$ cat src/rtl/lsu_pkg.sv
// lsu_pkg: shared definitions for the load/store unit.
//   - RV32I load/store funct3 encodings
//   - FSM state encoding
//   - lsu_access_error(): decides at accept time whether a request faults
package lsu_pkg;

   localparam logic [2:0] F3_B  = 3'b000;
   localparam logic [2:0] F3_H  = 3'b001;
   localparam logic [2:0] F3_W  = 3'b010;
   localparam logic [2:0] F3_BU = 3'b100;
   localparam logic [2:0] F3_HU = 3'b101;

   typedef enum logic [2:0] {
      IDLE     = 3'd0,
      RD_ISSUE = 3'd1,
      RD_DATA  = 3'd2,
      WR       = 3'd3,
      RESP     = 3'd4
   } lsu_state_e;

   // A request faults on misalignment, an encoding with no RV32I meaning,
   // an unsigned store (no such instruction) or a word index past the memory.
   function automatic logic lsu_access_error(input logic        write,
                                             input logic [2:0]  funct3,
                                             input logic [31:0] addr,
                                             input int unsigned mem_words);
      logic err;
      err = 1'b0;
      case (funct3)
         F3_B:    err = 1'b0;
         F3_BU:   err = write;
         F3_H:    err = addr[0];
         F3_HU:   err = write | addr[0];
         F3_W:    err = |addr[1:0];
         default: err = 1'b1;
      endcase
      if ({2'b00, addr[31:2]} >= 32'(mem_words)) err = 1'b1;
      return err;
   endfunction

endpackage

$ cat src/rtl/load_store_unit_align.sv
// lsu_align: combinational byte/half steering for the load/store unit.
//   word        in  32  word read from memory
//   offset      in  2   byte offset within the word (addr[1:0])
//   funct3      in  3   access size / signedness
//   wdata       in  32  store data (low byte/half used for SB/SH)
//   load_data   out 32  selected lane, sign- or zero-extended
//   merged_word out 32  word with the store lane replaced (SB/SH), else wdata
module lsu_align
   import lsu_pkg::*;
(
   input  logic [31:0] word,
   input  logic [1:0]  offset,
   input  logic [2:0]  funct3,
   input  logic [31:0] wdata,
   output logic [31:0] load_data,
   output logic [31:0] merged_word
);

   logic [7:0]  byte_sel;
   logic [15:0] half_sel;
   logic [4:0]  bit_base;

   assign bit_base = {offset, 3'b000};

   always_comb begin
      byte_sel = word[bit_base +: 8];
      half_sel = offset[1] ? word[31:16] : word[15:0];

      case (funct3)
         F3_B:    load_data = {{24{byte_sel[7]}}, byte_sel};
         F3_BU:   load_data = {24'd0, byte_sel};
         F3_H:    load_data = {{16{half_sel[15]}}, half_sel};
         F3_HU:   load_data = {16'd0, half_sel};
         default: load_data = word;
      endcase
   end

   // Memory has no byte enables, so sub-word stores rebuild the full word.
   always_comb begin
      merged_word = word;
      if (funct3 == F3_B) begin
         merged_word[bit_base +: 8] = wdata[7:0];
      end else if (funct3 == F3_H) begin
         if (offset[1]) merged_word[31:16] = wdata[15:0];
         else           merged_word[15:0]  = wdata[15:0];
      end else begin
         merged_word = wdata;
      end
   end

endmodule

$ cat src/rtl/load_store_unit.sv
// load_store_unit: RV32I load/store front end for a word-addressed memory
// with a registered read port and a single word write-enable.
//   clk, reset           clock; synchronous active-high reset
//   req_valid/req_ready  request handshake (ready only when idle)
//   req_write            1 = store, 0 = load
//   req_funct3           RV32I size/sign encoding
//   req_addr, req_wdata  byte address and store data
//   resp_valid           one-cycle completion pulse
//   resp_rdata           extended load data (0 for stores/errors)
//   resp_error           fault flag, qualified by resp_valid
//   mem_address          word-aligned byte address to memory
//   mem_write_data       full word to write
//   mem_write_enable     write strobe, high for the WR cycle only
//   mem_read_data        word addressed on the previous edge
module load_store_unit
   import lsu_pkg::*;
#(
   parameter int unsigned MEM_WORDS = 64
) (
   input  logic        clk,
   input  logic        reset,
   input  logic        req_valid,
   output logic        req_ready,
   input  logic        req_write,
   input  logic [2:0]  req_funct3,
   input  logic [31:0] req_addr,
   input  logic [31:0] req_wdata,
   output logic        resp_valid,
   output logic [31:0] resp_rdata,
   output logic        resp_error,
   output logic [31:0] mem_address,
   output logic [31:0] mem_write_data,
   output logic        mem_write_enable,
   input  logic [31:0] mem_read_data
);

   lsu_state_e  state_q, state_d;
   logic        write_q, write_d;
   logic [2:0]  funct3_q, funct3_d;
   logic [1:0]  offset_q, offset_d;
   logic [31:0] wdata_q, wdata_d;
   logic        resp_valid_q, resp_valid_d;
   logic        resp_error_q, resp_error_d;
   logic [31:0] resp_rdata_q, resp_rdata_d;
   logic [31:0] mem_addr_q, mem_addr_d;
   logic [31:0] mem_wdata_q, mem_wdata_d;
   logic        mem_we_q, mem_we_d;

   logic [31:0] load_data;
   logic [31:0] merged_word;
   logic        acc_err;

   lsu_align u_align (
      .word        (mem_read_data),
      .offset      (offset_q),
      .funct3      (funct3_q),
      .wdata       (wdata_q),
      .load_data   (load_data),
      .merged_word (merged_word)
   );

   assign acc_err = lsu_access_error(req_write, req_funct3, req_addr, MEM_WORDS);

   always_comb begin
      state_d      = state_q;
      write_d      = write_q;
      funct3_d     = funct3_q;
      offset_d     = offset_q;
      wdata_d      = wdata_q;
      mem_addr_d   = mem_addr_q;
      mem_wdata_d  = mem_wdata_q;
      // Strobes and response fields default low so each is a single-cycle
      // pulse set only on the transition into the cycle that presents it.
      mem_we_d     = 1'b0;
      resp_valid_d = 1'b0;
      resp_error_d = 1'b0;
      resp_rdata_d = 32'd0;

      case (state_q)
         IDLE: begin
            if (req_valid) begin
               write_d    = req_write;
               funct3_d   = req_funct3;
               offset_d   = req_addr[1:0];
               wdata_d    = req_wdata;
               mem_addr_d = {req_addr[31:2], 2'b00};
               if (acc_err) begin
                  state_d      = RESP;
                  resp_valid_d = 1'b1;
                  resp_error_d = 1'b1;
               end else if (req_write && req_funct3 == F3_W) begin
                  // Full-word store needs no read: write straight away.
                  state_d     = WR;
                  mem_we_d    = 1'b1;
                  mem_wdata_d = req_wdata;
               end else begin
                  state_d = RD_ISSUE;
               end
            end
         end

         // Memory captures mem_address on the edge ending this cycle.
         RD_ISSUE: state_d = RD_DATA;

         RD_DATA: begin
            if (write_q) begin
               state_d     = WR;
               mem_we_d    = 1'b1;
               mem_wdata_d = merged_word;
            end else begin
               state_d      = RESP;
               resp_valid_d = 1'b1;
               resp_rdata_d = load_data;
            end
         end

         WR: begin
            state_d      = RESP;
            resp_valid_d = 1'b1;
         end

         RESP:    state_d = IDLE;
         default: state_d = IDLE;
      endcase
   end

   always_ff @(posedge clk) begin
      if (reset) begin
         state_q      <= IDLE;
         write_q      <= 1'b0;
         funct3_q     <= 3'd0;
         offset_q     <= 2'd0;
         wdata_q      <= 32'd0;
         resp_valid_q <= 1'b0;
         resp_error_q <= 1'b0;
         resp_rdata_q <= 32'd0;
         mem_addr_q   <= 32'd0;
         mem_wdata_q  <= 32'd0;
         mem_we_q     <= 1'b0;
      end else begin
         state_q      <= state_d;
         write_q      <= write_d;
         funct3_q     <= funct3_d;
         offset_q     <= offset_d;
         wdata_q      <= wdata_d;
         resp_valid_q <= resp_valid_d;
         resp_error_q <= resp_error_d;
         resp_rdata_q <= resp_rdata_d;
         mem_addr_q   <= mem_addr_d;
         mem_wdata_q  <= mem_wdata_d;
         mem_we_q     <= mem_we_d;
      end
   end

   assign req_ready        = (state_q == IDLE);
   assign resp_valid       = resp_valid_q;
   assign resp_error       = resp_error_q;
   assign resp_rdata       = resp_rdata_q;
   assign mem_address      = mem_addr_q;
   assign mem_write_data   = mem_wdata_q;
   assign mem_write_enable = mem_we_q;

endmodule
$ cat config.mk
export PLATFORM = asap7
export DESIGN_NAME = load_store_unit
export DESIGN_NICKNAME = d
export VERILOG_FILES = /design/src/rtl/lsu_pkg.sv /design/src/rtl/load_store_unit_align.sv /design/src/rtl/load_store_unit.sv
export SDC_FILE = /design/constraint.sdc
export NUM_CORES = 1
export LEC_CHECK = 0
export ABC_CLOCK_PERIOD_IN_PS = 220
export BUFFER_PORTS_ARGS = -buffer_cell BUFx2_ASAP7_75t_R
export CAP_MARGIN = 0
export CORE_ASPECT_RATIO = 1.75
export CORE_UTILIZATION = 45
export CORNER = BC
export CTS_BUF_LIST = BUFx8_ASAP7_75t_R
export CTS_CLUSTER_SIZE = 24
export DETAILED_ROUTE_END_ITERATION = 16
export PLACE_DENSITY = 0.72
export RECOVER_POWER = 50
export SLEW_MARGIN = 20
export SYNTH_ARGS = -nofsm -noshare
export SYNTH_HDL_FRONTEND = slang
export SYNTH_SLANG_ARGS = --single-unit
$ cat constraint.sdc
# times in ps, capacitances in fF
create_clock -name clk -period 220 [get_ports clk]
set_input_delay 33 -clock clk [delete_from_list [all_inputs] [get_ports clk]]
set_output_delay 33 -clock clk [all_outputs]
set_load 1 [all_outputs]
==> results of run 1 <==
-- how the worst max path moves through the flow --
stage	endpoint	cells past startpoint	slack, ps
floorplan	mem_write_enable	7	8
global placement	mem_write_data[15]	7	12
detailed placement	mem_write_data[12]	7	9
CTS	mem_write_data[27]	6	13
global route	mem_write_data[27]	6	8
finish	mem_write_data[24]	6	13
-- logic make-up (layout without fill, tap and decap cells) --
| kind of cell | Yosys count | after routing | share of synthesized area (%) |
|---|---|---|---|
| AO/OA/AOI/OAI | 302 | 302 | 34.3 |
| flip-flops | 138 | 138 | 35.4 |
| other | 1 | 2 | 0.0384 |
| buffers and inverters | 230 | 432 | 11.3 |
| AND/OR/NAND/NOR | 238 | 238 | 19.0 |
-- power by group through the flow --
stage	registers (uW)	logic, uW	clock network, uW
3_3_place_gp	1060	518	0
2_1_floorplan	1050	392	0
4_1_cts	1030	522	818
6_report	1030	526	811
5_1_grt	1030	546	850
3_5_place_dp	1060	520	0
-- cell usage in the layout (no fill, tap or decap), types with 35 or more instances in the layout --
cell type,count
AND2x2,65
AO21x1,35
BUFx2,202
BUFx3,38
DFFHQNx1,138
INVx1,150
NAND2x1,66
OA211x2,82
OA21x2,73
OR2x2,39
-- metrics by stage --
stage	hold WS [ps]	power, uW	setup WS [ps]	instance area, um2	util (%)
final	4.06	2370	12.8	136	54.5
after detailed placement	51.2	1580	9.07	132	52.8
after floorplan	42.6	1440	7.88	114	-
after CTS	1.76	2370	13.1	136	54.6
after global placement	51.1	1580	11.9	132	52.8
after global routing	1.24	2430	8.43	136	54.5
-- final cells by class --
class / count / area, um2 / share of cell area, %
tap: 154 / 4.49 / 3.30
tie: 2 / 0.0875 / 0.0644
clock inverter: 14 / 1.20 / 0.880
sequential: 138 / 40.2 / 29.6
multi-input combinational: 540 / 60.7 / 44.7
inverter: 150 / 6.56 / 4.83
clock buffer: 18 / 3.15 / 2.32
timing repair buffer: 250 / 19.5 / 14.4
-- worst max-delay path: stages (launching register included) --
cell      delay, ps
DFFHQNx1         53
BUFx6f           23
OR2x2            29
OA211x2          29
AO221x1          22
AO21x1           20
AOI221x1         14
-- layer usage --
layer	part of all wire, %	wire length (um)	global-route usage, %
M7	0.33	10	0.347
M6	0	0	0.0197
M5	6.7	206	6.16
M4	11	337	4.33
M3	52	1590	25.3
M2	30	927	21.1
-- registers in the layout, indices dropped and copies added, names as in the netlist --
| signal | flops |
|---|---|
| resp_rdata | 32 |
| mem_address | 30 |
| write_q | 1 |
| offset_q | 2 |
| wdata_q | 32 |
| funct3_q | 3 |
| resp_error | 1 |
| mem_write_data | 32 |
| mem_write_enable | 1 |
| resp_valid | 1 |
| state_q | 3 |
==> flow_summary.toml, run 1 <==
[clock_tree]
cts-root-buf = "BUFx8"
cts_tree = "built"
cts.sinks = 138
cts_buffers = 17
cts_repair_resize_count = 0
htreeDepth = 4
hold_buffers = 0
path_clk_slew_ps = 13
clk_latency_ps = 50
cts_setup_buffers = 0
cts_buffer_depth = 2

[layout]
syn_to_final_growth_pct = 19.4
n_antenna_cell = 0
nNetsFinal = 1202
stdcell_count = 1266
fillers = 1397
drive_gt1_share_pct = 51.9

[die]
die_w_um = 14.0
initial_utilization_pct = 45.7
die_h_um = 23.0
ios = 203
die_area_um2 = 323
fp.coreArea_um2 = 249
num_rows = 77

[timing]
slew_violations = 0
fmax_ghz = 4.83
worstMarginPinSlew_ps = 136
setup_violations = 0
rsz0062_at_grt = "false"
period_needed_ps = 207
slew_headroom_pct = 57.4
fin_crit_sh_pct = 94.2
finClkSkew_ps = 3.82
tns_ps = 0
hold_viol = 0

[detailed_routing]
wire_per_inst_um = 2.43
wl_mm = 3.07
firstDrtPassIters = 4
drt_iter0_markers = 216
vias = 9152
detail-route-antenna-nets = 0
viasPerCell = 7.23
post-route-drc-count = 0

[pwr]
powerDensity_nw_per_um2 = 17400
pwr-share-seq_pct = 43.6
switchingPower_uw = 698
ir_worst_vdd_v = 0.00546
leakagePower_uw = 0.0851
intPower_uw = 1670
power_frac_clock_pct = 34.2
swShare_pct = 29.5
combPwrFrac_pct = 22.2

[critical_path]
path_class = "reg -> reg"
rrSetupSlack_ps = 13
rr_endpoint = "mem_write_data[24]"
cp.required_ps = 255
start_kind = "register"
crit_path_max_fanout = 11
critPathLaunch = "offset_q[1]"
end_kind = "register"
ff2ff_path_depth = 6
cp.arrival_ps = 243
regToRegStartpoint = "offset_q[1]"

[synthesis]
avgSynthCellArea_um2 = 0.125
synthCells = 909
yosysMostFrequentCell = "INVx1"
ys.flop_type = "DFFHQNx1"
synth.distinct_cells = 33
yosys.area.top_type = "DFFHQNx1"
synth.area.top_cells = "DFFHQNx1, OA211x2, OA21x2"
synthTopCellsByCount = "INVx1, DFFHQNx1, OA211x2"
ys_ff_latch = 138
yosysWarnings = 1
syn_area_um2 = 114
synth_top_area_share_pct = 35.4
synth_seq_area_share_pct = 35.4
postSynth.asyncResetShare_pct = 0

[worst_hold_path]
min_to = "mem_address[4]"
hold_path.class = "in -> reg"
min_from = "req_addr[4]"
hold_depth = 2

[global_route]
grt.total_usage_pct = 11.7
grt_pass1_vias = 8824
grt_pass1_wl_mm = 4.64
grt_overflow = 0
grt_max_degree = 54

[status]
status = "finished clean"

[placement]
place_inst = 1234
place_hpwl_mm = 2.41
port_buffers = 200
gp_congestion = 0.625

[run]
maxCapViolations = 0
Power figures use the tool's default switching activity.
==> run 2, diff against run 1 <==
==> constraint.sdc (replaced) <==
# times in ps, capacitances in fF
create_clock -name clk -period 220 [get_ports clk]
set_input_delay 22 -clock clk [delete_from_list [all_inputs] [get_ports clk]]
set_output_delay 22 -clock clk [all_outputs]
set_load 1 [all_outputs]
==> run 2 against run 1 <==
Global-route usage up 0.88 points. Register-to-register slack about the same. Combinational power up 6.1%. Non-clock buffer count up 56. Clock-buffer cell count unchanged. Power about the same. First-iteration DRC count down 23%. Sequential power about the same. Routed wire length up 8.2%. Critical endpoint is now mem_write_data[26]. Largest power group unchanged.
==> flow_summary.toml, run 2 (synthesis results as in run 1) <==
[status]
status = "finished clean"

[global_route]
grt_pass1_wl_mm = 4.90
grt_pass1_vias = 9057
grt_overflow = 0
grt.total_usage_pct = 12.6
grt_max_degree = 51

[placement]
place_hpwl_mm = 2.58
place_inst = 1228
port_buffers = 200
dp_slack_ps = 19.5
gp_congestion = 0.658

[critical_path]
end_kind = "register"
ff2ff_path_depth = 6
crit_path_max_fanout = 12
rr_endpoint = "mem_write_data[26]"
cp.required_ps = 255
regToRegStartpoint = "offset_q[0]"
rrSetupSlack_ps = 11
start_kind = "register"
cp.arrival_ps = 244
path_class = "reg -> reg"

[timing]
finClkSkew_ps = 3.12
worstMarginPinSlew_ps = 149
fin_crit_sh_pct = 94.8
slew_violations = 0
fmax_ghz = 4.79
slew_headroom_pct = 53.5
setup_violations = 0
tns_ps = 0
hold_viol = 0
period_needed_ps = 209
fin_ws_ps = 11.4
rsz0062_at_grt = "false"

[die]
ios = 203
initial_utilization_pct = 45.7
die_h_um = 23.0
die_area_um2 = 323
num_rows = 77
die_w_um = 14.0
fp.coreArea_um2 = 249

[pwr]
intPower_uw = 1680
powerDensity_nw_per_um2 = 17000
switchingPower_uw = 690
leakagePower_uw = 0.0864
ir_worst_vdd_v = 0.00524
swShare_pct = 29.2
power_frac_clock_pct = 32.9
pwr-share-seq_pct = 43.6
combPwrFrac_pct = 23.6

[layout]
syn_to_final_growth_pct = 22.5
n_antenna_cell = 0
stdcell_count = 1322
drive_gt1_share_pct = 53.9
fillers = 1350
nNetsFinal = 1258
fin_util_pct = 56.0
regArea_um2 = 40.2
multi_input_area_um2 = 60.6
final_common_cell = "BUFx2"
final_cell_mix = "BUFx2, INVx1, DFFHQNx1"

[detailed_routing]
wire_per_inst_um = 2.51
viasPerCell = 7.18
post-route-drc-count = 0
firstDrtPassIters = 4
vias = 9489
drt_iter0_markers = 166
wl_mm = 3.32
detail-route-antenna-nets = 0

[clock_tree]
cts-root-buf = "BUFx8"
clk_latency_ps = 49
htreeDepth = 4
path_clk_slew_ps = 12
cts_tree = "built"
cts.sinks = 138
cts_buffers = 17
cts_buffer_depth = 2
cts_repair_resize_count = 0

[worst_hold_path]
min_from = "mem_read_data[8]"
hold_depth = 3
min_to = "resp_rdata[8]"
hold_path.class = "in -> reg"

[run]
maxCapViolations = 0
==> run 2: worst max path at each step <==
stage                     start                  to  slack, ps  depth (start not counted)
floorplan            state_q[0]    mem_write_enable          8                          7
global placement    offset_q[0]  mem_write_data[26]         20                          6
detailed placement   state_q[0]      resp_rdata[16]         19                          7
CTS                 offset_q[0]  mem_write_data[26]         14                          6
global route         state_q[1]         wdata_q[10]          7                          6
finish              offset_q[0]  mem_write_data[26]         11                          6
==> run 2: critical path, cell delays in order (launching register included) <==
cell	delay [ps]
DFFHQNx1	68
BUFx3	33
OAI21x1	7
OA211x2	26
AO221x1	24
AO21x1	20
AOI221x1	13
==> run 2: per-stage QoR <==
step | hold WS [ps] | total power, uW | instance area, um2
after detailed placement | 45.4 | 1590 | 131
after global placement | 45.3 | 1580 | 131
after global routing | 0.598 | 2420 | 139
final | 3.29 | 2370 | 139
after CTS | 0.509 | 2370 | 140
after floorplan | 31.6 | 1440 | 114
==> run 2: final cells by class <==
cell class	instances	area share, %
clock buffer	18	2.26
clock inverter	14	0.711
inverter	150	4.70
multi-input combinational	540	43.5
sequential	138	28.9
tap	154	3.22
tie	2	0.0627
timing repair buffer	306	16.7
==> run 2: metal layers <==
layer / vias to the layer above / global-route usage, % / wire length (um) / share of wire (%)
M5: 6 / 7.89 / 290 / 8.7
M7: - / 0.988 / 30 / 0.90
M2: 4980 / 21.3 / 947 / 29
M3: 657 / 27.3 / 1720 / 52
M6: 6 / 0 / 0 / 0
M4: 161 / 4.23 / 330 / 9.9
M1: 3679 / - / - / -
==> run 2: repair_timing <==
| item | in CTS | in global routing |
|---|---|---|
| setup endpoints to repair | 0 | 0 |
| endpoints found under the hold margin | 66 | 0 |
| hold buffers | 62 | 0 |
| setup buffers | 0 | 0 |
==> run 2: power by group through the flow <==
stage / Sequential (uW) / Clock [uW] / Combinational [uW]
2_1_floorplan: 1050 / 0 / 392
3_3_place_gp: 1060 / 0 / 526
3_5_place_dp: 1060 / 0 / 528
4_1_cts: 1030 / 784 / 554
5_1_grt: 1030 / 812 / 578
6_report: 1030 / 778 / 558
==> run 3, diff against run 2 <==
--- a/config.mk
+++ b/config.mk
@@ -5,6 +5,7 @@
 export SDC_FILE = /design/constraint.sdc
 export NUM_CORES = 1
 export LEC_CHECK = 0
+export ABC_AREA = 1
 export ABC_CLOCK_PERIOD_IN_PS = 220
 export BUFFER_PORTS_ARGS = -buffer_cell BUFx2_ASAP7_75t_R
 export CAP_MARGIN = 0
==> run 3 against run 2 <==
Area after synthesis grew 4.9%. Design area grew 8.7%. Combinational power grew 34%. Flip-flop and latch count is the same. Via count grew 6.5%. Core utilization grew 2.0 points. Clock-buffer cell count grew 1. Clock skew grew 0.39 ps. Critical endpoint is now mem_address[31]. Largest cell class unchanged. Final cell count grew 14%. Non-clock buffer count grew 77.
==> flow_summary.toml, run 3 <==
[layout]
regArea_um2 = 40.3
fillers = 1408
syn_to_final_growth_pct = 27.0
n_antenna_cell = 0
multi_input_area_um2 = 66.5
final_area_um2 = 152
final_common_cell = "BUFx2"
final_cell_mix = "BUFx2, OA21x2, INVx1"
drive_gt1_share_pct = 45.9
nNetsFinal = 1441

[detailed_routing]
drt_iter0_markers = 113
post-route-drc-count = 0
viasPerCell = 6.70
wire_per_inst_um = 2.16
vias = 10100
detail-route-antenna-nets = 0
firstDrtPassIters = 4
wl_mm = 3.25

[pwr]
leakagePower_uw = 0.0935
powerDensity_nw_per_um2 = 17200
ir_worst_vdd_v = 0.00472
total_power_uw = 2610

[timing]
slew_violations = 0
tns_ps = 0
hold_viol = 0
setup_violations = 0
slew_headroom_pct = 61.0
rsz0062_at_grt = "false"
finClkSkew_ps = 3.51
worstMarginPinSlew_ps = 125
period_needed_ps = 212
fmax_ghz = 4.72
fin_crit_sh_pct = 96.3

[critical_path]
crit_chain = "AND2x2, AND3x1, INVx4, BUFx6f, OA21x2"
start_kind = "register"
end_kind = "register"
cp.arrival_ps = 259
path_class = "reg -> reg"
slowest_delay_ps = 49
cp.required_ps = 267
crit_slowest_cell = "DFFHQNx2"
crit_path_max_fanout = 77

[synthesis]
synth_seq_area_share_pct = 33.7
yosysMostFrequentCell = "OA21x2"
yosysWarnings = 1
synth_top_area_share_pct = 33.7
synthCells = 1010
yosys.area.top_type = "DFFHQNx1"
ys_ff_latch = 138
syn_area_um2 = 119
postSynth.asyncResetShare_pct = 0
synth.distinct_cells = 30
ys.flop_type = "DFFHQNx1"
synth.area.top_cells = "DFFHQNx1, OA21x2, AOI21x1"
avgSynthCellArea_um2 = 0.118
synthTopCellsByCount = "OA21x2, INVx1, DFFHQNx1"

[clock_tree]
cts_buffer_depth = 2
cts_tree = "built"
cts-root-buf = "BUFx8"
cts.sinks = 138
path_clk_slew_ps = 13
cts_buffers = 17
htreeDepth = 4
clk_latency_ps = 49

[global_route]
grt_pass1_wl_mm = 5.03
grt.total_usage_pct = 11.8
grt_max_degree = 78
grt_overflow = 0
grt_pass1_vias = 9838

[worst_hold_path]
hold_path.class = "in -> reg"

[die]
ios = 203
num_rows = 79
fp.coreArea_um2 = 261
die_h_um = 23.5
die_area_um2 = 337
initial_utilization_pct = 45.7
die_w_um = 14.3

[placement]
place_hpwl_mm = 2.48
port_buffers = 200
placed_cell_area_um2 = 137
gp_congestion = 0.571

[status]
status = "finished clean"

[run]
maxCapViolations = 0
## run 3: changes by cell type after synthesis, sizes merged, moves of 37 or more
cell	previous run	this run
NOR2	11	109
AOI21	8	104
OA21	73	166
OA211	82	11
OAI21	8	64
AND2	65	15
OR2	39	2
## run 3: report_power, final
group          switching, uW  total, uW  leakage [uW]  internal [uW]
logic                    399        750        0.0674            351
registers               38.1       1060        0.0225           1020
clock network            387        803       0.00353            416
total                    824       2610        0.0935           1780
## run 3: final timing paths
path	start	endpoint	slack, ps	depth (start not counted)
max	state_q[2]	mem_address[31]	8	5
min	req_wdata[30]	wdata_q[30]	3	4
max reg2reg	state_q[2]	mem_address[31]	8	5
min reg2reg	wdata_q[31]	wdata_q[31]	37	1
## run 3: final cells by class
class	count	area share (%)
clock buffers	19	2.19
clock inverters	13	0.625
well taps	158	3.04
repair buffers	383	19.3
flip-flops and latches	138	26.6
tie cells	2	0.0577
inverters	147	4.38
multi-input cells	649	43.9
## run 3: metal layers
metal	GRT usage (%)	wire length [um]	up-vias
M7	0	0	-
M2	21.8	1060	5413
M6	0	0	0
M5	4.83	160	0
M4	3.73	281	115
M3	26.8	1750	606
M1	-	-	3972
## run 3: metrics by stage
step	setup slack, ps	instances	util [%]	hold slack [ps]
4_1_cts	4.70	1498	57.6	0.0169
3_5_place_dp	5.42	1335	52.4	36.4
3_3_place_gp	9.22	1335	52.4	35.9
2_1_floorplan	12.6	1011	-	24.3
6_report	8.23	1509	58.0	2.56
5_1_grt	0.292	1509	58.0	0.0507
## run 3: cells by family (layout without fill, tap and decap cells)
kind of cell	count (synthesis)	after routing	synth area share, %
and+or+nand+nor	219	219	16.5
other	1	2	0.0366
buffers and inverters	222	562	10.6
AOI/OAI and AO/OA	430	430	39.2
DFF	138	138	33.7
## run 3: what timing repair did
item / CTS / global route
hold endpoints to repair: 102 / 10
setup buffers: 0 / 1
resized for setup: 0 / 4
hold buffers: 131 / 10
endpoints found under the setup margin: 0 / 21
## run 3: critical path: cells and delay by family, from the launching register on
family,cells,cell delay (ps)
AND/OR/NAND/NOR,2,54
flip-flops,1,49
buffers and inverters,2,39
AO/OA/AOI/OAI,1,36
